==> src/rtl/mem_access_ctrl.sv <==
// mem_access_ctrl: memory-stage load/store controller for a simple request/grant bus.
// Ports:
//   clk_i, rst                 clock, async active-high reset
//   execute_vaild_i, ED_*      instruction from execute (held while memory_ready_o=0)
//   write_back_allow_in_i      downstream may accept the memory-stage result
//   bus_req_o/we/addr/wdata/wstrb, bus_gnt_i, bus_rvalid_i, bus_rdata_i   data bus
//   memory_ready_o             result available (combinational in IDLE)
//   M_valM_o                   formatted load result (0 for stores / errors)
//   misalign_o                 misaligned or illegal access, no bus traffic (combinational)
//   bus_err_o                  access aborted by timeout, valid in DONE
module mem_access_ctrl #(
    parameter int unsigned XLEN    = 32,
    parameter int unsigned TIMEOUT = 255
) (
    input  logic            clk_i,
    input  logic            rst,
    input  logic            execute_vaild_i,
    input  logic            ED_mem_rd_i,
    input  logic            ED_mem_wr_i,
    input  logic [XLEN-1:0] ED_addr_i,
    input  logic [XLEN-1:0] ED_wdata_i,
    input  logic [1:0]      ED_size_i,
    input  logic            ED_unsigned_i,
    input  logic            write_back_allow_in_i,
    output logic            bus_req_o,
    output logic            bus_we_o,
    output logic [XLEN-1:0] bus_addr_o,
    output logic [XLEN-1:0] bus_wdata_o,
    output logic [3:0]      bus_wstrb_o,
    input  logic            bus_gnt_i,
    input  logic            bus_rvalid_i,
    input  logic [XLEN-1:0] bus_rdata_i,
    output logic            memory_ready_o,
    output logic [XLEN-1:0] M_valM_o,
    output logic            misalign_o,
    output logic            bus_err_o
);

    localparam int unsigned CNT_W = 8;
    // Last counter value before the abort fires: TIMEOUT cycles total in REQ+WAIT.
    localparam logic [CNT_W-1:0] CNT_LAST = CNT_W'(TIMEOUT - 1);

    typedef enum logic [1:0] {S_IDLE, S_REQ, S_WAIT, S_DONE} state_e;

    state_e            state_q, state_d;
    logic [CNT_W-1:0]  cnt_q, cnt_d;
    logic [1:0]        off_q, off_d;
    logic [1:0]        size_q, size_d;
    logic              uns_q, uns_d;
    logic              we_q, we_d;
    logic [XLEN-1:0]   addr_q, addr_d;
    logic [XLEN-1:0]   wdata_q, wdata_d;
    logic [3:0]        wstrb_q, wstrb_d;
    logic [XLEN-1:0]   valm_q, valm_d;
    logic              err_q, err_d;

    logic              misaligned;
    logic              mem_op;
    logic              timeout;
    logic              ready;
    logic              misalign;
    logic [XLEN-1:0]   rdata_sh;
    logic [XLEN-1:0]   load_fmt;
    logic [XLEN-1:0]   wdata_rep;
    logic [3:0]        wstrb_new;

    assign mem_op  = execute_vaild_i & (ED_mem_rd_i | ED_mem_wr_i);
    assign timeout = (cnt_q == CNT_LAST);

    // Alignment check on the incoming instruction.
    always_comb begin
        misaligned = 1'b0;
        unique case (ED_size_i)
            2'b00:   misaligned = 1'b0;
            2'b01:   misaligned = ED_addr_i[0];
            2'b10:   misaligned = |ED_addr_i[1:0];
            default: misaligned = 1'b1;
        endcase
    end

    // Store lane replication and byte strobes from the incoming instruction.
    always_comb begin
        wdata_rep = ED_wdata_i;
        wstrb_new = 4'b1111;
        unique case (ED_size_i)
            2'b00: begin
                wdata_rep = {(XLEN/8){ED_wdata_i[7:0]}};
                wstrb_new = 4'b0001 << ED_addr_i[1:0];
            end
            2'b01: begin
                wdata_rep = {(XLEN/16){ED_wdata_i[15:0]}};
                wstrb_new = 4'b0011 << ED_addr_i[1:0];
            end
            default: begin
                wdata_rep = ED_wdata_i;
                wstrb_new = 4'b1111;
            end
        endcase
    end

    // Load formatting: shift the addressed lane down, then sign/zero extend.
    always_comb begin
        rdata_sh = bus_rdata_i >> {off_q, 3'b000};
        load_fmt = bus_rdata_i;
        unique case (size_q)
            2'b00:   load_fmt = {{(XLEN-8){rdata_sh[7] & ~uns_q}}, rdata_sh[7:0]};
            2'b01:   load_fmt = {{(XLEN-16){rdata_sh[15] & ~uns_q}}, rdata_sh[15:0]};
            default: load_fmt = bus_rdata_i;
        endcase
    end

    // Next-state and datapath update.
    always_comb begin
        state_d  = state_q;
        cnt_d    = cnt_q;
        off_d    = off_q;
        size_d   = size_q;
        uns_d    = uns_q;
        we_d     = we_q;
        addr_d   = addr_q;
        wdata_d  = wdata_q;
        wstrb_d  = wstrb_q;
        valm_d   = valm_q;
        err_d    = err_q;
        ready    = 1'b0;
        misalign = 1'b0;
        unique case (state_q)
            S_IDLE: begin
                ready = 1'b1;
                if (mem_op) begin
                    if (misaligned) begin
                        misalign = 1'b1;
                    end else begin
                        ready   = 1'b0;
                        off_d   = ED_addr_i[1:0];
                        size_d  = ED_size_i;
                        uns_d   = ED_unsigned_i;
                        we_d    = ED_mem_wr_i;
                        addr_d  = {ED_addr_i[XLEN-1:2], 2'b00};
                        wdata_d = wdata_rep;
                        wstrb_d = wstrb_new;
                        valm_d  = '0;
                        err_d   = 1'b0;
                        cnt_d   = '0;
                        state_d = S_REQ;
                    end
                end
            end
            S_REQ: begin
                cnt_d = cnt_q + CNT_W'(1);
                // Abort wins over a grant/rvalid arriving in the same cycle.
                if (timeout) begin
                    err_d   = 1'b1;
                    valm_d  = '0;
                    state_d = S_DONE;
                end else if (bus_gnt_i) begin
                    if (we_q) begin
                        state_d = S_DONE;
                    end else if (bus_rvalid_i) begin
                        valm_d  = load_fmt;
                        state_d = S_DONE;
                    end else begin
                        state_d = S_WAIT;
                    end
                end
            end
            S_WAIT: begin
                cnt_d = cnt_q + CNT_W'(1);
                if (timeout) begin
                    err_d   = 1'b1;
                    valm_d  = '0;
                    state_d = S_DONE;
                end else if (bus_rvalid_i) begin
                    valm_d  = load_fmt;
                    state_d = S_DONE;
                end
            end
            S_DONE: begin
                ready = 1'b1;
                if (write_back_allow_in_i) begin
                    err_d   = 1'b0;
                    state_d = S_IDLE;
                end
            end
            default: state_d = S_IDLE;
        endcase
    end

    always_ff @(posedge clk_i or posedge rst) begin
        if (rst) begin
            state_q <= S_IDLE;
            cnt_q   <= '0;
            off_q   <= '0;
            size_q  <= '0;
            uns_q   <= 1'b0;
            we_q    <= 1'b0;
            addr_q  <= '0;
            wdata_q <= '0;
            wstrb_q <= '0;
            valm_q  <= '0;
            err_q   <= 1'b0;
        end else begin
            state_q <= state_d;
            cnt_q   <= cnt_d;
            off_q   <= off_d;
            size_q  <= size_d;
            uns_q   <= uns_d;
            we_q    <= we_d;
            addr_q  <= addr_d;
            wdata_q <= wdata_d;
            wstrb_q <= wstrb_d;
            valm_q  <= valm_d;
            err_q   <= err_d;
        end
    end

    assign bus_req_o      = (state_q == S_REQ);
    assign bus_we_o       = we_q;
    assign bus_addr_o     = addr_q;
    assign bus_wdata_o    = wdata_q;
    assign bus_wstrb_o    = wstrb_q;
    assign memory_ready_o = ready;
    assign misalign_o     = misalign;
    assign M_valM_o       = valm_q;
    assign bus_err_o      = err_q;

endmodule

==> config.mk <==
export PLATFORM = asap7
export DESIGN_NAME = mem_access_ctrl
export DESIGN_NICKNAME = d
export VERILOG_FILES = /design/src/rtl/mem_access_ctrl.sv
export SDC_FILE = /design/constraint.sdc
export NUM_CORES = 1
export LEC_CHECK = 0
export ABC_AREA = 1
export BUFFER_PORTS_ARGS = -buffer_cell BUFx2_ASAP7_75t_R
export CORE_ASPECT_RATIO = 0.8
export CORE_UTILIZATION = 60
export CORNER = TC
export CTS_BUF_LIST = BUFx8_ASAP7_75t_R
export CTS_CLUSTER_DIAMETER = 15
export CTS_CLUSTER_SIZE = 40
export DETAILED_ROUTE_END_ITERATION = 8
export PLACE_DENSITY = 0.9
export SYNTH_ARGS = -nofsm -noshare
export SYNTH_HDL_FRONTEND = slang
export SYNTH_SLANG_ARGS = --single-unit
==> constraint.sdc <==
# times in ps, capacitances in fF
create_clock -name clk_i -period 590 [get_ports clk_i]
set_input_delay 29.5 -clock clk_i [delete_from_list [all_inputs] [get_ports clk_i]]
set_output_delay 29.5 -clock clk_i [all_outputs]
set_load 2 [all_outputs]
==> impl_metrics.tcl, run 1 <==
set metrics [dict create \
    status "complete, no violations" \
    timing.rr.end "cnt_q[4]" \
    total_leakage_power_nw 89.4 \
    gp_congestion 0.574 \
    area_growth_pct 25.8 \
    hold_violations 0 \
    postCtsSetupBuffers 0 \
    die_h_microns 13.7 \
    die_area_sq_um 226 \
    netlist_area_sq_um 102 \
    ctsHoldBuffers 26 \
    drt-initial-drc-count 233 \
    arrival_ps 475 \
    finalWirelength_microns 2420 \
    layout_commonest_cell "BUFx2" \
    clock_path_buffers 2 \
    reg2reg_depth 8 \
    rsz0062_at_grt "no" \
    crit_top_cell "AND2x2" \
    synth_cell_types 31 \
    hp-class "in2async" \
    critPathCaptureType "flip-flop" \
    period_share 0.732 \
    crit-reg2reg-launch "state_q[1]" \
    num-fill-cells 767 \
    grt_overflow 0 \
    worst_pin_slew_ps 210 \
    slowest_stage "DFFASRHQNx1" \
    regArea_sq_um 43.6 \
    fin_skew_ps 3.59 \
    via_count 8381 \
    yosys_warnings 1 \
    crit_chain "AND2x2 -> NAND2x1 -> INVx1 -> AND2x2 -> INVx2 -> BUFx6f -> OA21x2 -> AND2x2" \
    maxCapViolations 0 \
    ctsResizeCount 0 \
    setup_viol 0 \
    diodes 0 \
    drc 0 \
    first_pass_iters 5 \
    drv_slew 0 \
    portBuffers 209 \
    critPathMaxStageDelay_ps 83 \
    r2r_setup_slack_ps 158 \
    crit_type "reg2reg" \
    cp.required_ps 634 \
    row_count 42 \
    clock.fmax_mhz 2320 \
    io_pins 212 \
    startpoint_type "flip-flop" \
    path_max_fanout 45 \
    setup_slack_ps 158 \
    multi_input_area_sq_um 47.5 \
    syn_avg_cell_area_sq_um 0.128 \
    nets 1235 \
    grt_pass1_vias 7787 \
    root_buffer "BUFx8" \
    drive_above_1_share 0.302 \
    postSynthCellCount 794 \
    grt_max_degree 61 \
    slew-limit-headroom 0.345 \
    initial_core_util 0.619 \
    route.m4.wl_microns 396 \
    cts_sinks 115 \
    die_w_microns 16.6 \
    synthFlopType "DFFASRHQNx1" \
    ir_worst_vdd_mv 6.95 \
    fin_crit_ps 432 \
    wire_per_inst_microns 1.98 \
    p_per_area_nw_per_um2 11000 \
    drt-m2-wl_microns 782 \
    cts_max_level 4 \
    final_antenna_net_count 0 \
    final_cell_mix "240 x BUFx2, 147 x INVx1, 115 x DFFASRHQNx1, 115 x TIEHIx1, 109 x OAI21x1" \
    via_per_inst 6.84 \
    cts_buffers 17 \
    cts_tree "built" \
    utilization 0.779 \
    yosys_register_bits 115 \
    tns_ps 0 \
    grt_pass1_wl_microns 3830 \
    async_flop_share 1.00 \
    wl_m3_microns 1100 \
    yosysSeqAreaShare 0.428 \
    clock_latency_ps 62 \
    coreArea_sq_um 165 \
    clk_pin_slew_ps 15 \
    globalRouteTotalUtil 0.131 \
    post-place-ws_ps 175 \
    dp_hpwl_microns 1790 \
]
## logic make-up (layout without fill, tap and decap cells)
kind of cell              after synthesis  count (layout)  synth area share
xor gates and xnor gates                2               2           0.00315
AOI/OAI and AO/OA                     258             258             0.273
buffers and inverters                 202             434             0.106
and+or+nand+nor                       215             215             0.189
DFF                                   115             115             0.428
other                                   2             117          0.000858
## sequential cells by signal (all words and copies together) (netlist names)
name / count
M_valM_o: 32
bus_wdata_o: 32
bus_addr_o: 30
cnt_q: 8
bus_wstrb_o: 4
off_q: 2
size_q: 2
state_q: 2
bus_err_o: 1
bus_we_o: 1
uns_q: 1
## how the worst max path moves through the flow
| stage | cells after the start | slack (ps) | to | start |
|---|---|---|---|---|
| 2_1_floorplan | 1 | 253 | M_valM_o[0] | rst |
| 3_3_place_gp | 8 | 177 | cnt_q[4] | state_q[1] |
| 3_5_place_dp | 8 | 175 | cnt_q[4] | state_q[1] |
| 4_1_cts | 8 | 170 | cnt_q[4] | state_q[1] |
| 5_1_grt | 8 | 144 | cnt_q[4] | state_q[1] |
| 6_report | 8 | 158 | cnt_q[4] | state_q[1] |
## cells in the mapped netlist (all sizes together), types with 2 or more instances
| cell type | instances | share of area |
|---|---|---|
| OR3 | 7 | 0.0060 |
| NAND2 | 55 | 0.050 |
| AO21 | 95 | 0.082 |
| BUF | 49 | 0.039 |
| OAI21 | 109 | 0.12 |
| OA22 | 6 | 0.0086 |
| AND3 | 68 | 0.058 |
| AOI21 | 17 | 0.019 |
| OA211 | 7 | 0.0080 |
| AND2 | 30 | 0.026 |
| XOR2 | 2 | 0.0031 |
| NOR2 | 52 | 0.045 |
| OA21 | 7 | 0.0070 |
| AOI22 | 14 | 0.020 |
| INV | 153 | 0.067 |
| DFFASRHQN | 115 | 0.43 |
## critical path: cells and delay by family (launching register included)
kind	cells	cell delay (ps)
AOI/OAI and AO/OA	1	33
buffers and inverters	3	136
and+or+nand+nor	4	135
DFF	1	83
## routing by layer
layer	part of all wire	vias to the layer above	GRT usage
M7	0	-	0
M6	0	0	0
M5	0.060	0	0.0499
M4	0.16	155	0.0613
M3	0.45	812	0.241
M2	0.32	4305	0.297
M1	-	3109	-
## cell type report
cell class	count	share of cell area
clock buffer	20	0.0273
clock inverter	12	0.00773
inverter	153	0.0532
multi-input combinational	475	0.370
sequential	115	0.340
tap	84	0.0191
tie	117	0.0399
timing repair buffer	249	0.143
## metrics by stage
step                      power (mW)  hold WS, ps  cells  area, sq um
final                           1.41         1.74   1225          128
after global placement          1.17         55.9   1162          122
after global routing            1.46        0.214   1225          128
after CTS                       1.40       0.0163   1220          128
after floorplan                 1.03         37.4    909          107
after detailed placement        1.18         55.0   1162          122
## report_power, final
group | total, mW | internal (mW) | switching, mW
combinational | 0.768 | 0.291 | 0.477
sequential | 0.416 | 0.356 | 0.0597
clock | 0.223 | 0.123 | 0.100
(Power assumes the default switching activity.)
==> run 2: changes to the inputs <==
--- a/config.mk
+++ b/config.mk
@@ -8,13 +8,13 @@
 export ABC_AREA = 1
 export BUFFER_PORTS_ARGS = -buffer_cell BUFx2_ASAP7_75t_R
 export CORE_ASPECT_RATIO = 0.8
-export CORE_UTILIZATION = 60
+export CORE_UTILIZATION = 56
 export CORNER = TC
 export CTS_BUF_LIST = BUFx8_ASAP7_75t_R
 export CTS_CLUSTER_DIAMETER = 15
 export CTS_CLUSTER_SIZE = 40
 export DETAILED_ROUTE_END_ITERATION = 8
-export PLACE_DENSITY = 0.9
+export PLACE_DENSITY = 0.85
 export SYNTH_ARGS = -nofsm -noshare
 export SYNTH_HDL_FRONTEND = slang
 export SYNTH_SLANG_ARGS = --single-unit
==> constraint.sdc (replaced) <==
# times in ps, capacitances in fF
create_clock -name clk_i -period 440 [get_ports clk_i]
set_input_delay 22 -clock clk_i [delete_from_list [all_inputs] [get_ports clk_i]]
set_output_delay 22 -clock clk_i [all_outputs]
set_load 2 [all_outputs]
==> impl_metrics.tcl, run 2 (same netlist as run 1, synthesis figures left out) <==
set metrics [dict create \
    critPathCaptureType "output port" \
    crit_type "reg2out" \
    place_inst 1170 \
    area_growth_pct 27.5 \
    io_pins 212 \
    diodes 0 \
    root_buffer "BUFx8" \
    clk_pin_slew_ps 16 \
    crit_buf_inv 4 \
    final_antenna_net_count 0 \
    ir_worst_vdd_mv 5.75 \
    wl_m3_microns 1140 \
    portBuffers 209 \
    grt_pass1_vias 7949 \
    grt_overflow 0 \
    cp.required_ps 418 \
    min-delay-start "bus_rdata_i[5]" \
    seq_power_share 0.292 \
    crit-reg2reg-launch "state_q[1]" \
    status "complete, no violations" \
    fin_skew_ps 3.76 \
    path_max_fanout 52 \
    hold_violations 0 \
    crit_chain "AND2x2 -> NAND2x1 -> INVx1 -> BUFx3 -> OAI21x1 -> INVx1 -> BUFx2" \
    coreArea_sq_um 178 \
    clock_path_buffers 2 \
    utilization 0.729 \
    pwr-share-comb 0.555 \
    route.m4.wl_microns 403 \
    p_sw_frac 0.459 \
    clock.fmax_mhz 2710 \
    crit_start "state_q[1]" \
    drt-m2-wl_microns 775 \
    die_area_sq_um 240 \
    row_count 44 \
    critPathMaxStageDelay_ps 81 \
    globalRouteTotalUtil 0.127 \
    fin_crit_ps 369 \
    maxCapViolations 0 \
    setup_viol 0 \
    wire_per_inst_microns 1.95 \
    p_total_mw 1.88 \
    cts_sinks 115 \
    slowest_stage "DFFASRHQNx1" \
    worst_pin_slew_ps 211 \
    slew-limit-headroom 0.341 \
    p_per_area_nw_per_um2 14500 \
    placed_area_sq_um 122 \
    via_count 8414 \
    cts_buffers 17 \
    drive_above_1_share 0.316 \
    nets 1256 \
    fin_area_sq_um 130 \
    tns_ps 0 \
    die_h_microns 14.1 \
    path_delay_family "buffers and inverters" \
    rsz0062_at_grt "no" \
    power.switching_uw 865 \
    grt_max_degree 59 \
    drc 0 \
    p_clk_frac 0.153 \
    first_pass_iters 3 \
    cts_max_level 4 \
    setup_slack_ps 71.2 \
    total_leakage_power_nw 90.8 \
    startpoint_type "flip-flop" \
    internal_power_mw 1.02 \
    finalWirelength_microns 2440 \
    final_cell_mix "257 x BUFx2, 146 x INVx1, 115 x DFFASRHQNx1, 115 x TIEHIx1, 109 x OAI21x1" \
    crit_top_cell "INVx1" \
    post-place-ws_ps 92.7 \
    dp_hpwl_microns 1790 \
    clock_latency_ps 62 \
    hp-class "in2reg" \
    whs_ps 1.90 \
    cts_tree "built" \
    drv_slew 0 \
    die_w_microns 17.1 \
    arrival_ps 347 \
    final_cells 1250 \
    grt_pass1_wl_microns 3880 \
    gp_congestion 0.599 \
    drt-initial-drc-count 206 \
    initial_core_util 0.572 \
    via_per_inst 6.73 \
    period_share 0.838 \
    layout_commonest_cell "BUFx2" \
]
## run 2: metal layers
layer	track usage	share of wire	vias to the layer above
M1	-	-	3151
M2	0.285	0.32	4366
M3	0.239	0.47	754
M4	0.0626	0.17	143
M5	0.0413	0.050	0
M6	0	0	0
M7	0	0	-
## run 2: cell type report
type | count | area (sq um)
well taps | 88 | 2.57
multi-input cells | 475 | 47.5
clock buffers | 17 | 2.97
flip-flops and latches | 115 | 43.6
clock inverters | 15 | 1.53
repair buffers | 270 | 19.9
inverters | 153 | 6.82
tie cells | 117 | 5.12
fillers | 930 | 48.3
## run 2: timing repair
action                                  CTS  global route
gates resized for setup                   0             0
endpoints found under the hold margin    53             4
endpoints found under the setup margin    0             0
setup buffers                             0             0
hold buffers                             44             4
## run 2: power by group through the flow
stage                     clock (mW)  combinational, mW  sequential, mW
after detailed placement           0               1.03           0.556
after floorplan                    0              0.841           0.539
after global placement             0               1.02           0.553
final                          0.288               1.05           0.550
after global routing           0.300               1.09           0.557
after CTS                      0.289               1.04           0.550
## run 2: worst min-delay path, stage by stage
cell     delay, ps
BUFx2           15
AND2x2          19
OAI21x1         13
OAI21x1         10
## run 2: worst paths after layout
path / end / slack [ps] / cells past startpoint
min in group asynchronous: bus_addr_o[21] / 4 / 3
hold reg to reg: bus_wdata_o[14] / 59 / 1
hold / removal: M_valM_o[5] / 2 / 4
setup reg to reg: M_valM_o[0] / 80 / 8
max in group asynchronous: M_valM_o[17] / 307 / 4
setup / recovery: misalign_o / 71 / 7
==> run 3: changes to the inputs <==
--- a/config.mk
+++ b/config.mk
@@ -8,13 +8,13 @@
 export ABC_AREA = 1
 export BUFFER_PORTS_ARGS = -buffer_cell BUFx2_ASAP7_75t_R
 export CORE_ASPECT_RATIO = 0.8
-export CORE_UTILIZATION = 56
+export CORE_UTILIZATION = 50
 export CORNER = TC
 export CTS_BUF_LIST = BUFx8_ASAP7_75t_R
 export CTS_CLUSTER_DIAMETER = 15
 export CTS_CLUSTER_SIZE = 40
 export DETAILED_ROUTE_END_ITERATION = 8
-export PLACE_DENSITY = 0.85
+export PLACE_DENSITY = 0.8
 export SYNTH_ARGS = -nofsm -noshare
 export SYNTH_HDL_FRONTEND = slang
 export SYNTH_SLANG_ARGS = --single-unit
==> constraint.sdc (replaced) <==
# times in ps, capacitances in fF
create_clock -name clk_i -period 310 [get_ports clk_i]
set_input_delay 15.5 -clock clk_i [delete_from_list [all_inputs] [get_ports clk_i]]
set_output_delay 15.5 -clock clk_i [all_outputs]
set_load 2 [all_outputs]
==> impl_metrics.tcl, run 3 (same netlist as run 1, synthesis figures left out) <==
set metrics [dict create \
    status "complete, no violations" \
    reg2reg_depth 8 \
    p_per_area_nw_per_um2 20800 \
    fin_crit_ps 308 \
    slew-limit-headroom 0.596 \
    fin_area_sq_um 136 \
    cts_sinks 115 \
    worst_pin_slew_ps 129 \
    finalWirelength_microns 2600 \
    clock_path_buffers 2 \
    num-fill-cells 1049 \
    clock_latency_ps 62 \
    via_per_inst 6.64 \
    fin_skew_ps 3.94 \
    whs_path_depth 5 \
    root_buffer "BUFx8" \
    dp_hpwl_microns 1860 \
    drt-initial-drc-count 170 \
    final_antenna_net_count 0 \
    total_leakage_power_nw 98.4 \
    place_inst 1191 \
    initial_core_util 0.504 \
    grt_pass1_vias 8048 \
    p_total_mw 2.83 \
    grt_overflow 0 \
    portBuffers 209 \
    cts_tree "built" \
    final_cells 1313 \
    hp-class "in2reg" \
    coreArea_sq_um 202 \
    row_count 47 \
    nets 1313 \
    via_count 8715 \
    drc 0 \
    cp.required_ps 352 \
    area_growth_pct 33.3 \
    clk_pin_slew_ps 16 \
    hold_violations 0 \
    setup_viol 0 \
    maxCapViolations 0 \
    period_share 0.992 \
    die_area_sq_um 265 \
    io_pins 212 \
    drt-m2-wl_microns 847 \
    cts_buffers 17 \
    final_cell_mix "284 x BUFx2, 144 x INVx1, 115 x DFFASRHQNx1, 115 x TIEHIx1, 109 x OAI21x1" \
    wire_per_inst_microns 1.98 \
    tns_ps 0 \
    crit_type "reg2reg" \
    placed_area_sq_um 124 \
    path_max_fanout 32 \
    layout_commonest_cell "BUFx2" \
    globalRouteTotalUtil 0.117 \
    arrival_ps 350 \
    wl_m3_microns 1220 \
    die_h_microns 14.8 \
    first_pass_iters 4 \
    ir_worst_vdd_mv 10.8 \
    drive_above_1_share 0.350 \
    die_w_microns 18.0 \
    setup_slack_ps 2.45 \
    startpoint_type "flip-flop" \
    route.m4.wl_microns 426 \
    critPathCaptureType "flip-flop" \
    grt_max_degree 60 \
    post-place-ws_ps 11.2 \
    grt_pass1_wl_microns 3950 \
    gp_congestion 0.593 \
    clock.fmax_mhz 3250 \
    cts_max_level 4 \
    diodes 0 \
    drv_slew 0 \
]
## run 3: cell count changes in the layout (fill, tap and decap cells not counted), sizes merged
cell  before  now
BUF      287  344
## run 3: area by class of cell
| class | count | area [sq um] | share of cell area |
|---|---|---|---|
| clock buffer | 17 | 2.97 | 0.0219 |
| timing repair buffer | 327 | 25.5 | 0.188 |
| inverter | 153 | 6.85 | 0.0504 |
| tap | 94 | 2.74 | 0.0202 |
| tie | 117 | 5.12 | 0.0377 |
| multi-input combinational | 475 | 47.6 | 0.350 |
| clock inverter | 15 | 1.53 | 0.0113 |
| sequential | 115 | 43.6 | 0.321 |
## run 3: what timing repair did
action | 4_1_cts | 5_1_grt
setup buffers | 6 | 4
gates resized for setup | 0 | 19
hold buffers | 63 | 13
pin swaps | 0 | 3
setup endpoints to repair | 2 | 31
endpoints found under the hold margin | 92 | 13
cloned | 0 | 4
## run 3: worst max-delay path: stages, from the launching register on
cell         delay, ps
DFFASRHQNx1         67
BUFx3               30
INVx1               27
AND3x1              34
NAND2x1             14
NAND2x2             20
BUFx10              36
OAI21x1             21
OAI21x1             11
## run 3: path summary, 6_finish.rpt
| kind | slack (ps) | to | startpoint |
|---|---|---|---|
| max reg2reg | 2 | M_valM_o[7] | state_q[0] |
| min reg2reg | 58 | bus_wdata_o[8] | bus_wdata_o[8] |
| min in group asynchronous | 12 | bus_addr_o[15] | rst |
| max in group asynchronous | 191 | bus_wdata_o[3] | rst |
| min | 2 | M_valM_o[10] | bus_rdata_i[26] |
| max | 2 | M_valM_o[7] | state_q[0] |
## run 3: per-stage QoR
step                 util  hold WS (ps)
detailed placement  0.614          43.7
finish              0.672          1.61
floorplan               -          23.4
global placement    0.614          43.5
global route        0.672        -0.237
CTS                 0.661        0.0329
## run 3: power by group
group	internal, mW	switching (mW)	total [mW]	leakage (nW)
sequential	0.678	0.0932	0.771	18.9
clock	0.209	0.203	0.412	5.61
combinational	0.676	0.972	1.65	73.8
total	1.56	1.27	2.83	98.4
## run 3: per-layer routing
layer / vias to the layer above / track usage / part of all wire
M7: - / 0 / 0
M6: 0 / 0 / 0.0019
M5: 2 / 0.0298 / 0.038
M4: 121 / 0.0656 / 0.16
M3: 733 / 0.224 / 0.47
M2: 4594 / 0.255 / 0.33
M1: 3265 / - / -
